===== config.mk =====
export PLATFORM = asap7
export DESIGN_NAME = calc_seq_ctrl
export DESIGN_NICKNAME = d
export VERILOG_FILES = /design/src/rtl/calc_pkg.sv /design/src/rtl/calc_seq_ctrl_btn_edge_sync.sv /design/src/rtl/calc_seq_ctrl.sv
export SDC_FILE = /design/constraint.sdc
export NUM_CORES = 1
export LEC_CHECK = 0
export BUFFER_PORTS_ARGS = -buffer_cell BUFx3_ASAP7_75t_R
export CORE_MARGIN = 1
export CORE_UTILIZATION = 40
export CORNER = BC
export DETAILED_ROUTE_END_ITERATION = 7
export HOLD_SLACK_MARGIN = 15.0
export SLEW_MARGIN = 40
export SYNTH_ARGS = -nofsm -noshare
export SYNTH_HDL_FRONTEND = slang
export SYNTH_SLANG_ARGS = --single-unit
export TNS_END_PERCENT = 10

===== constraint.sdc =====
# times in ps, capacitances in fF
create_clock -name clk -period 690 [get_ports clk]
set_input_delay 69 -clock clk [delete_from_list [all_inputs] [get_ports clk]]
set_output_delay 69 -clock clk [all_outputs]
set_load 3 [all_outputs]

===== src/rtl/calc_pkg.sv =====
// -----------------------------------------------------------------------------
// calc_pkg
// Shared definitions for the calculator sequencing controller:
//   - state_e   : 2-bit FSM state encoding (also shown on the debug LEDs)
//   - OP_ADD/SUB: encoding of the op_sel switch
//   - CALC_W    : default operand/result width
// -----------------------------------------------------------------------------
package calc_pkg;

  localparam int CALC_W = 8;

  localparam logic OP_ADD = 1'b0;
  localparam logic OP_SUB = 1'b1;

  typedef enum logic [1:0] {
    GET_A = 2'd0,
    GET_B = 2'd1,
    EXEC  = 2'd2,
    SHOW  = 2'd3
  } state_e;

endpackage : calc_pkg


===== src/rtl/calc_seq_ctrl_btn_edge_sync.sv =====
// -----------------------------------------------------------------------------
// btn_edge_sync
// Brings an asynchronous (already debounced) button level into the clk domain
// with a 2-FF synchronizer and emits a single-clk pulse on its rising edge.
// Holding the button produces no further pulses.
//   clk   in  system clock
//   reset in  synchronous, active-high; clears all flops (drops a pending edge)
//   d     in  raw asynchronous button level
//   pulse out one-clk pulse, high in the cycle after the synchronized rise
// -----------------------------------------------------------------------------
module btn_edge_sync (
  input  logic clk,
  input  logic reset,
  input  logic d,
  output logic pulse
);

  logic sync1_q;
  logic sync2_q;
  logic prev_q;

  // NOTE: sequential state uses non-blocking assignments so all three flops
  // sample their pre-edge values and the chain shifts by exactly one stage.
  always_ff @(posedge clk) begin
    if (reset) begin
      sync1_q <= 1'b0;
      sync2_q <= 1'b0;
      prev_q  <= 1'b0;
    end else begin
      sync1_q <= d;
      sync2_q <= sync1_q;
      prev_q  <= sync2_q;
    end
  end

  // Decoded from flops only, so the consumer acts on the third edge after
  // the input rises.
  assign pulse = sync2_q & ~prev_q;

endmodule : btn_edge_sync


===== src/rtl/calc_seq_ctrl.sv =====
// -----------------------------------------------------------------------------
// calc_seq_ctrl
// Sequencing controller for the 8-bit add/subtract calculator. Operand A and
// operand B are taken from the switches on successive enter presses, the
// operation is executed for one clk, and the result is shown until the next
// enter or until TIMEOUT_TICKS display ticks elapse.
//   clk          in  system clock
//   reset        in  synchronous, active-high
//   enter        in  asynchronous debounced enter button level
//   sw           in  operand switches (two's complement)
//   op_sel       in  0 = add, 1 = subtract; captured with operand B
//   tick         in  one-clk pulse from the display divider (~5 Hz)
//   disp_val     out value for the 7-segment output unit
//   disp_blank   out blink control while an operand is being entered
//   result_valid out high while the result is shown
//   ovf          out signed overflow of the last operation
//   state_o      out current FSM state for debug LEDs
// -----------------------------------------------------------------------------
module calc_seq_ctrl
  import calc_pkg::*;
#(
  parameter int W             = CALC_W,
  parameter int TIMEOUT_TICKS = 25,
  parameter int TCW           = 5
) (
  input  logic         clk,
  input  logic         reset,
  input  logic         enter,
  input  logic [W-1:0] sw,
  input  logic         op_sel,
  input  logic         tick,
  output logic [W-1:0] disp_val,
  output logic         disp_blank,
  output logic         result_valid,
  output logic         ovf,
  output logic [1:0]   state_o
);

  localparam logic [TCW-1:0] CNT_LAST = TCW'(TIMEOUT_TICKS - 1);
  localparam logic [TCW-1:0] CNT_MAX  = {TCW{1'b1}};

  state_e         state_q;
  logic [W-1:0]   a_q, b_q, result_q, disp_val_q;
  logic           op_q, ovf_q, disp_blank_q, result_valid_q;
  logic [TCW-1:0] cnt_q;

  logic           enter_pulse;
  logic [W-1:0]   result_d;
  logic           ovf_d;

  btn_edge_sync u_enter_sync (
    .clk   (clk),
    .reset (reset),
    .d     (enter),
    .pulse (enter_pulse)
  );

  // Arithmetic and signed overflow, consumed only in EXEC.
  // NOTE: every always_comb output gets a default first so no latch is inferred.
  always_comb begin
    result_d = a_q + b_q;
    ovf_d    = (a_q[W-1] == b_q[W-1]) && (result_d[W-1] != a_q[W-1]);
    if (op_q == OP_SUB) begin
      result_d = a_q - b_q;
      ovf_d    = (a_q[W-1] != b_q[W-1]) && (result_d[W-1] != a_q[W-1]);
    end
  end

  always_ff @(posedge clk) begin
    if (reset) begin
      state_q        <= GET_A;
      a_q            <= '0;
      b_q            <= '0;
      result_q       <= '0;
      op_q           <= OP_ADD;
      ovf_q          <= 1'b0;
      disp_val_q     <= '0;
      disp_blank_q   <= 1'b0;
      result_valid_q <= 1'b0;
      cnt_q          <= '0;
    end else begin
      unique case (state_q)
        GET_A, GET_B: begin
          disp_val_q     <= sw;
          result_valid_q <= 1'b0;
          if (enter_pulse) begin
            // A coincident tick is dropped so the next operand starts unblanked.
            disp_blank_q <= 1'b0;
            if (state_q == GET_A) begin
              a_q     <= sw;
              state_q <= GET_B;
            end else begin
              b_q     <= sw;
              op_q    <= op_sel;
              state_q <= EXEC;
            end
          end else if (tick) begin
            disp_blank_q <= ~disp_blank_q;
          end
        end

        EXEC: begin
          result_q       <= result_d;
          ovf_q          <= ovf_d;
          disp_val_q     <= result_d;
          disp_blank_q   <= 1'b0;
          result_valid_q <= 1'b1;
          cnt_q          <= '0;
          state_q        <= SHOW;
        end

        SHOW: begin
          disp_val_q   <= result_q;
          disp_blank_q <= 1'b0;
          // Enter and timeout share one exit, so their coincidence is benign.
          if (enter_pulse || (tick && cnt_q == CNT_LAST)) begin
            state_q        <= GET_A;
            cnt_q          <= '0;
            ovf_q          <= 1'b0;
            result_valid_q <= 1'b0;
          end else if (tick && cnt_q != CNT_MAX) begin
            cnt_q <= cnt_q + 1'b1;
          end
        end

        default: state_q <= GET_A;
      endcase
    end
  end

  assign disp_val     = disp_val_q;
  assign disp_blank   = disp_blank_q;
  assign result_valid = result_valid_q;
  assign ovf          = ovf_q;
  assign state_o      = state_q;

endmodule : calc_seq_ctrl


==> results of run 1 <==
-- per-stage QoR --
stage | utilization | setup WS, ps | area (µm²)
after floorplan | - | 463 | 38.9
after global placement | 0.433 | 430 | 41.3
after detailed placement | 0.433 | 426 | 41.3
after CTS | 0.441 | 412 | 42.1
after global routing | 0.441 | 399 | 42.1
final | 0.441 | 409 | 42.1
-- area by class of cell --
type	instances	share of cell area
clock buffers	8	0.0187
multi-input cells	205	0.526
inverters	34	0.0353
well taps	72	0.0498
repair buffers	25	0.0519
flip-flops and latches	46	0.318
-- metal layers --
layer / GRT usage / share of wire / vias up
M1: - / - / 1069
M2: 0.154 / 0.45 / 1397
M3: 0.116 / 0.46 / 110
M4: 0.0201 / 0.071 / 15
M5: 0.0133 / 0.016 / 0
M6: 0 / 0 / 0
M7: 0 / 0 / -
-- sequential cells by signal, indices dropped and copies added, names as in the netlist, 2 cells and up --
| name | cells |
|---|---|
| a_q | 8 |
| b_q | 8 |
| cnt_q | 5 |
| disp_val | 8 |
| result_q | 8 |
| state_o | 2 |
-- cells in the final DEF, fill, tap and decap left out, drive strengths merged --
master,n
AND2,14
AND3,7
AND4,2
AND5,1
AO21,20
AO22,5
AO221,5
AO31,2
AO32,4
AOI21,7
AOI211,1
BUF,33
DFFHQN,46
FA,2
INV,34
MAJ,4
NAND2,35
NAND3,1
NOR2,15
OA21,11
OA211,25
OA22,2
OA222,2
OA31,1
OAI21,2
OR2,7
OR3,11
OR4,4
OR5,2
XNOR2,8
XOR2,5
-- power by group through the flow --
stage               clock [mW]  sequential, mW  combinational [mW]
floorplan                    0           0.110              0.0278
global placement             0           0.112              0.0318
detailed placement           0           0.112              0.0318
CTS                     0.0579           0.108              0.0320
global route            0.0604           0.109              0.0334
finish                  0.0571           0.108              0.0318
-- cells by family after synthesis --
kind of cell | Yosys count | synth area share
AO/OA/AOI/OAI | 87 | 0.262
buffers and inverters | 56 | 0.0855
flip-flops | 46 | 0.345
XOR/XNOR | 13 | 0.0540
adder cells (fa/ha/maj) | 6 | 0.0240
AND/OR/NAND/NOR | 99 | 0.229
-- worst max path at each step --
| stage | startpoint | end | slack [ps] |
|---|---|---|---|
| 4_1_cts | state_o[1] | state_o[1] | 412 |
| 5_1_grt | state_o[1] | state_o[1] | 399 |
| 3_5_place_dp | state_o[1] | state_o[1] | 426 |
| 6_report | state_o[1] | state_o[1] | 409 |
| 3_3_place_gp | state_o[1] | state_o[1] | 430 |
| 2_1_floorplan | b_q[1] | disp_val[6] | 463 |
==> impl_metrics.py, run 1 <==
metrics = {
    "run_status": {
        "outcome": "finished, final reports clean",
    },
    "worst_setup_path": {
        "crit_slowest_cell": "DFFHQNx1",
        "critPathCaptureType": "primary output",
        "start_kind": "register",
        "required_ps": 621,
        "r2r-end": "b_q[0]",
        "crit_family": "buffers and inverters",
        "regToRegSetupSlack_ps": 421,
        "cp.buffers_inverters": 2,
        "cp_max_fo": 17,
        "crit_path_max_incr_delay_ps": 81,
        "crit_cells": 2,
        "setup.worst_path.class": "reg2out",
        "crit_chain": "INVx1 > BUFx3",
        "r2r_cells": 4,
        "timing.rr.start": "state_o[1]",
        "arrival_ps": 212,
    },
    "clock_tree": {
        "ctsHtreeMaxLevel": 2,
        "cts_resized": 0,
        "cts_setup_buffers": 0,
        "clkTransAtPathRegs_ps": 30,
        "cts_sinks": 46,
        "root_buffer": "BUFx2",
        "clock_latency_ps": 41,
        "cts_tree": "done",
        "cts_hold_buf": 0,
        "cts_buffers": 5,
        "clock_path_buffers": 2,
    },
    "detailed_routing": {
        "num_vias": 2591,
        "drtPass1Iterations": 3,
        "wire_per_inst_um": 1.78,
        "dr_wl_m3_um": 322,
        "drtAntennaViolNets": 0,
        "wl_um": 694,
        "first_iter_violations": 42,
        "dr_wl_m4_um": 49,
        "m2_length_um": 311,
        "drc": 0,
        "viasPerCell": 6.64,
    },
    "floorplanning": {
        "die_area_um2": 141,
        "io_pins": 26,
        "initial_core_util": 0.407,
        "die_w_um": 11.9,
        "core-area_um2": 95.5,
        "rows": 36,
        "die_h_um": 11.9,
    },
    "power_and_ir_drop": {
        "switchingPower_mw": 0.0517,
        "swShare": 0.262,
        "power_frac_clock": 0.289,
        "max-vdd-ir-drop_mv": 1.40,
        "p_leak_nw": 26.6,
        "p_int_mw": 0.146,
        "p_total_mw": 0.197,
        "powerDensity_nw_per_um2": 4680,
        "p_comb_frac": 0.161,
        "p_seq_frac": 0.549,
    },
    "placed_design": {
        "portBuffers": 25,
        "hpwl_um": 509,
        "gp_congestion": 0.534,
        "dp_cells": 382,
    },
    "timing": {
        "worst_pin_slew_ps": 136,
        "fmax_mhz": 3560,
        "tns_ps": 0,
        "slew_violations": 0,
        "relSlewSlack": 0.576,
        "hold_viol_final": 0,
        "skew_ps": 3.33,
        "hold_ws_ps": 31.7,
        "finalWorstPathRequiredPeriod_ps": 281,
        "setup_viol": 0,
        "grt_setup_unrepaired": "false",
        "finalCritPeriodShare": 0.407,
    },
    "yosys": {
        "ys_async_sr_fraction": 0,
        "syn_avg_cell_area_um2": 0.127,
        "syn_inst": 307,
        "seq_area_frac_synth": 0.345,
        "synth_seq_cells": 46,
        "synth.most_common_cell": "DFFHQNx1",
        "synth_area_um2": 38.9,
        "ys.warnings.count": 1,
        "synthFlopType": "DFFHQNx1",
        "synth_fp_nets": 322,
        "yosysUniqueCellTypes": 36,
        "synth_commonest_cells": "46 x DFFHQNx1, 35 x NAND2x1, 34 x INVx1",
        "yosysTopAreaCell": "DFFHQNx1",
        "synthTopCellsByArea": "DFFHQNx1 34%, NAND2x1 7.9%, OA211x2 7.5%, AO21x1 4.5%, INVx1 3.8%",
        "synth_top_cell_area_share": 0.345,
    },
    "finish": {
        "n_fill_cell": 493,
        "syn2layout_area_growth_pct": 8.32,
        "multi_input_area_um2": 22.1,
        "nets": 332,
        "final_cells": 390,
        "seq_area_um2": 13.4,
        "n_antenna_cell": 0,
        "drive_gt1_frac": 0.358,
    },
    "global_routing": {
        "gr-usage-all-layers": 0.0621,
        "grt_pass1_wl_um": 1120,
        "grt_max_degree": 31,
        "gr-total-overflow": 0,
        "grt_pass1_vias": 2323,
    },
    "min_path": {
        "min_path_type": "reg2reg",
        "whs_endpoint": "u_enter_sync.sync2_q",
        "worstHoldStart": "u_enter_sync.sync1_q",
        "min_path_cells": 1,
    },
    "run": {
        "cap_violations": 0,
    },
}
Power figures use the tool's default switching activity.
==> inputs of run 2 (changes only) <==
Clock period 690 ps to 255 ps, I/O delays scaled along.
==> impl_metrics.py, run 2 (same netlist as run 1, synthesis figures left out) <==
metrics = {
    "power_and_ir_drop": {
        "powerDensity_nw_per_um2": 13200,
        "switchingPower_mw": 0.156,
        "swShare": 0.259,
        "p_seq_frac": 0.482,
        "power_frac_clock": 0.349,
        "p_leak_nw": 29.9,
        "max-vdd-ir-drop_mv": 4.02,
        "p_comb_frac": 0.168,
        "p_int_mw": 0.445,
    },
    "finish": {
        "drive_gt1_frac": 0.427,
        "final_area_um2": 45.5,
        "syn2layout_area_growth_pct": 17.1,
        "nets": 370,
        "mostFrequentLayoutCells": "46 x DFFHQNx1, 35 x NAND2x1, 34 x INVx1, 34 x BUFx3, 32 x BUFx2",
        "final_util": 0.476,
        "final_common_cell": "DFFHQNx1",
        "seq_area_um2": 13.4,
        "n_fill_cell": 506,
        "n_antenna_cell": 0,
        "final_cells": 428,
        "multi_input_area_um2": 22.1,
    },
    "floorplanning": {
        "die_w_um": 11.9,
        "io_pins": 26,
        "die_h_um": 11.9,
        "die_area_um2": 141,
        "initial_core_util": 0.407,
        "rows": 36,
        "core-area_um2": 95.5,
    },
    "clock_tree": {
        "clock_path_buffers": 2,
        "clkTransAtPathRegs_ps": 35,
        "clock_latency_ps": 44,
        "cts_setup_buffers": 0,
        "cts_buffers": 5,
        "ctsHtreeMaxLevel": 2,
        "cts_sinks": 46,
        "root_buffer": "BUFx2",
        "cts_tree": "done",
    },
    "worst_setup_path": {
        "cp_max_fo": 7,
        "setup.worst_path.class": "reg2reg",
        "arrival_ps": 278,
        "critPathCaptureType": "register",
        "regToRegSetupSlack_ps": 12,
        "start_kind": "register",
        "required_ps": 290,
    },
    "detailed_routing": {
        "viasPerCell": 6.52,
        "num_vias": 2789,
        "wire_per_inst_um": 1.73,
        "drtAntennaViolNets": 0,
        "wl_um": 739,
        "drc": 0,
        "drtPass1Iterations": 3,
        "first_iter_violations": 94,
    },
    "placed_design": {
        "portBuffers": 25,
        "gp_congestion": 0.544,
        "dp_cells": 393,
        "dpl-instance-area_um2": 42.4,
        "hpwl_um": 519,
    },
    "timing": {
        "setup_viol": 0,
        "fmax_mhz": 4120,
        "tns_ps": 0,
        "hold_viol_final": 0,
        "finalCritPeriodShare": 0.953,
        "grt_setup_unrepaired": "false",
        "hold_ws_ps": 16.8,
        "finalWorstPathRequiredPeriod_ps": 243,
        "skew_ps": 5.29,
        "worst_pin_slew_ps": 107,
        "slew_violations": 0,
        "relSlewSlack": 0.667,
    },
    "run": {
        "cap_violations": 0,
    },
    "global_routing": {
        "grt_pass1_vias": 2669,
        "gr-total-overflow": 0,
        "grt_max_degree": 20,
        "gr-usage-all-layers": 0.0668,
        "grt_pass1_wl_um": 1210,
    },
    "min_path": {
        "min_path_type": "in2reg",
    },
    "run_status": {
        "outcome": "finished, final reports clean",
    },
}
[run 2: cell count changes in the layout (fill, tap and decap cells not counted), sizes merged]
cell  previous run  this run
BUF             33        70
INV             34        35
[run 2: repair_timing]
| item | CTS | global route |
|---|---|---|
| resized for setup | 0 | 0 |
| endpoints found under the hold margin | 37 | 1 |
| hold buffers | 26 | 1 |
[run 2: power groups by stage]
| stage | combinational (mW) | clock [mW] | sequential (mW) |
|---|---|---|---|
| 2_1_floorplan | 0.0752 | 0 | 0.298 |
| 3_3_place_gp | 0.0919 | 0 | 0.300 |
| 3_5_place_dp | 0.0921 | 0 | 0.300 |
| 4_1_cts | 0.101 | 0.213 | 0.290 |
| 5_1_grt | 0.106 | 0.219 | 0.291 |
| 6_report | 0.101 | 0.210 | 0.290 |
[run 2: worst paths after layout]
path	from	depth (start not counted)	to
worst max-delay path	b_q[2]	9	disp_val[7]
worst min-delay path	sw[5]	5	disp_val[5]
worst max register to register	b_q[2]	9	disp_val[7]
worst min register to register	u_enter_sync.sync1_q	1	u_enter_sync.sync2_q
[run 2: cell type report]
cell class | instances | share of cell area
Sequential cell | 46 | 0.295
Tap cell | 72 | 0.0461
Timing Repair Buffer | 63 | 0.115
Inverter | 34 | 0.0327
Multi-Input combinational cell | 205 | 0.487
Clock inverter | 1 | 0.00224
Clock buffer | 7 | 0.0227
[run 2: worst max-delay path: stages (launching register included)]
cell and delay, ps:
DFFHQNx1 58, BUFx6f 22, AND2x2 15, OR5x1 38, AO31x2 20, OR2x2 19
AO21x1 16, AO21x1 21, AOI21x1 9, BUFx2 15
[run 2: layer usage]
layer	up-vias	GRT usage	wire (µm)
M5	0	0.0136	11
M2	1537	0.160	333
M3	94	0.132	346
M6	0	0	0
M1	1145	-	-
M7	-	0	0
M4	13	0.0201	48
[run 2: stage by stage]
stage	worst slack (ps)	power, mW
after detailed placement	19.6	0.392
after global routing	7.70	0.616
after floorplan	28.4	0.373
after CTS	13.9	0.604
after global placement	21.4	0.392
final	12.1	0.601
==> inputs of run 3 (changes only) <==
Settings changed: BUFFER_PORTS_ARGS -buffer_cell BUFx3_ASAP7_75t_R to -buffer_cell BUFx2_ASAP7_75t_R.
==> impl_metrics.py, run 3 (same netlist as run 1, synthesis figures left out) <==
metrics = {
    "timing": {
        "slew_violations": 0,
        "tns_ps": 0,
        "finalCritPeriodShare": 0.937,
        "hold_viol_final": 0,
        "finalWorstPathRequiredPeriod_ps": 239,
        "relSlewSlack": 0.658,
        "skew_ps": 4.50,
        "worst_pin_slew_ps": 109,
        "grt_setup_unrepaired": "false",
        "fmax_mhz": 4190,
        "setup_viol": 0,
    },
    "power_and_ir_drop": {
        "p_int_mw": 0.417,
        "switchingPower_mw": 0.148,
        "p_comb_frac": 0.170,
        "power_frac_clock": 0.318,
        "powerDensity_nw_per_um2": 12700,
        "swShare": 0.262,
        "p_leak_nw": 28.8,
        "p_total_mw": 0.565,
        "max-vdd-ir-drop_mv": 4.37,
        "p_seq_frac": 0.512,
    },
    "detailed_routing": {
        "dr_wl_m3_um": 340,
        "wire_per_inst_um": 1.67,
        "dr_wl_m4_um": 43,
        "drc": 0,
        "first_iter_violations": 80,
        "num_vias": 2783,
        "m2_length_um": 311,
        "wl_um": 709,
        "drtAntennaViolNets": 0,
        "viasPerCell": 6.56,
        "drtPass1Iterations": 3,
    },
    "floorplanning": {
        "die_area_um2": 141,
        "die_w_um": 11.9,
        "io_pins": 26,
        "rows": 36,
        "die_h_um": 11.9,
        "initial_core_util": 0.407,
        "core-area_um2": 95.5,
    },
    "clock_tree": {
        "ctsHtreeMaxLevel": 2,
        "clkTransAtPathRegs_ps": 31,
        "cts_sinks": 46,
        "cts_resized": 0,
        "cts_tree": "done",
        "clock_latency_ps": 42,
        "cts_setup_buffers": 0,
        "root_buffer": "BUFx2",
        "cts_buffers": 5,
        "cts_hold_buf": 19,
        "clock_path_buffers": 2,
    },
    "global_routing": {
        "grt_pass1_wl_um": 1180,
        "grt_pass1_vias": 2621,
        "gr-total-overflow": 0,
        "grt_max_degree": 20,
        "gr-usage-all-layers": 0.0648,
    },
    "finish": {
        "n_antenna_cell": 0,
        "final_area_um2": 44.6,
        "mostFrequentLayoutCells": "54 x BUFx2, 46 x DFFHQNx1, 35 x NAND2x1",
        "n_fill_cell": 493,
        "nets": 366,
        "syn2layout_area_growth_pct": 14.7,
        "final_common_cell": "BUFx2",
        "drive_gt1_frac": 0.420,
    },
    "worst_setup_path": {
        "cp_max_fo": 6,
        "crit_slowest_cell": "DFFHQNx1",
        "required_ps": 287,
        "crit_path_max_incr_delay_ps": 54,
        "arrival_ps": 271,
        "critPathCaptureType": "register",
        "setup.worst_path.class": "reg2reg",
        "start_kind": "register",
        "crit_chain": "INVx1 > FAx1 > AO21x1 > AO221x1 > AND3x1 > AO31x2 > XNOR2x2 > OA21x2 > NOR2x1",
        "regToRegSetupSlack_ps": 16,
    },
    "placed_design": {
        "hpwl_um": 517,
        "dpl-instance-area_um2": 42.0,
        "portBuffers": 25,
        "gp_congestion": 0.538,
    },
    "run_status": {
        "outcome": "finished, final reports clean",
    },
    "min_path": {
        "min_path_type": "in2reg",
    },
    "run": {
        "cap_violations": 0,
    },
}
## run 3: changes by cell type in the layout (fill, tap and decap cells not counted)
cell    delta
BUFx12     -1
BUFx2     +22
BUFx3     -24
BUFx6f     -1
INVx3      +1
INVx5      -1
## run 3: per-stage QoR
stage	setup slack, ps	util	cells	hold WS, ps
3_5_place_dp	19.4	0.440	393	33.4
3_3_place_gp	21.2	0.440	393	33.2
2_1_floorplan	28.4	-	307	27.7
5_1_grt	10.2	0.467	424	15.3
4_1_cts	18.1	0.464	420	15.1
6_report	16.1	0.467	424	16.5
## run 3: path summary, 6_finish.rpt
kind                        start                   to  cells after the start
max                        b_q[1]          result_q[6]                      9
min                         sw[5]               b_q[5]                      3
max reg2reg                b_q[1]          result_q[6]                      9
min reg2reg  u_enter_sync.sync2_q  u_enter_sync.prev_q                      1
## run 3: worst max-delay path: cells and delay by family, from the launching register on
| kind | cells | cell delay (ps) |
|---|---|---|
| AND/OR/NAND/NOR | 2 | 26 |
| XOR/XNOR | 1 | 26 |
| flip-flops | 1 | 54 |
| adder cells (fa/ha/maj) | 1 | 26 |
| buffers and inverters | 1 | 23 |
| AO/OA/AOI/OAI | 4 | 73 |
## run 3: metal layers
| metal | vias up | global-route usage | part of all wire |
|---|---|---|---|
| M7 | - | 0 | 0 |
| M6 | 0 | 0 | 0 |
| M5 | 0 | 0.0133 | 0.018 |
| M4 | 16 | 0.0244 | 0.061 |
| M3 | 104 | 0.124 | 0.48 |
| M2 | 1525 | 0.155 | 0.44 |
| M1 | 1138 | - | - |
## run 3: power by group through the flow
| stage | Sequential, mW | Clock (mW) | Combinational, mW |
|---|---|---|---|
| after floorplan | 0.298 | 0 | 0.0752 |
| after global placement | 0.300 | 0 | 0.0884 |
| after detailed placement | 0.300 | 0 | 0.0887 |
| after CTS | 0.290 | 0.182 | 0.0952 |
| after global routing | 0.290 | 0.191 | 0.101 |
| final | 0.290 | 0.180 | 0.0961 |
## run 3: area by class of cell
cell class / count / area [µm²] / share of cell area
Timing Repair Buffer: 59 / 4.52 / 0.101
Clock inverter: 1 / 0.0729 / 0.00163
Clock buffer: 7 / 0.875 / 0.0196
Tap cell: 72 / 2.10 / 0.0471
Inverter: 34 / 1.49 / 0.0333
Sequential cell: 46 / 13.4 / 0.301
Multi-Input combinational cell: 205 / 22.1 / 0.496
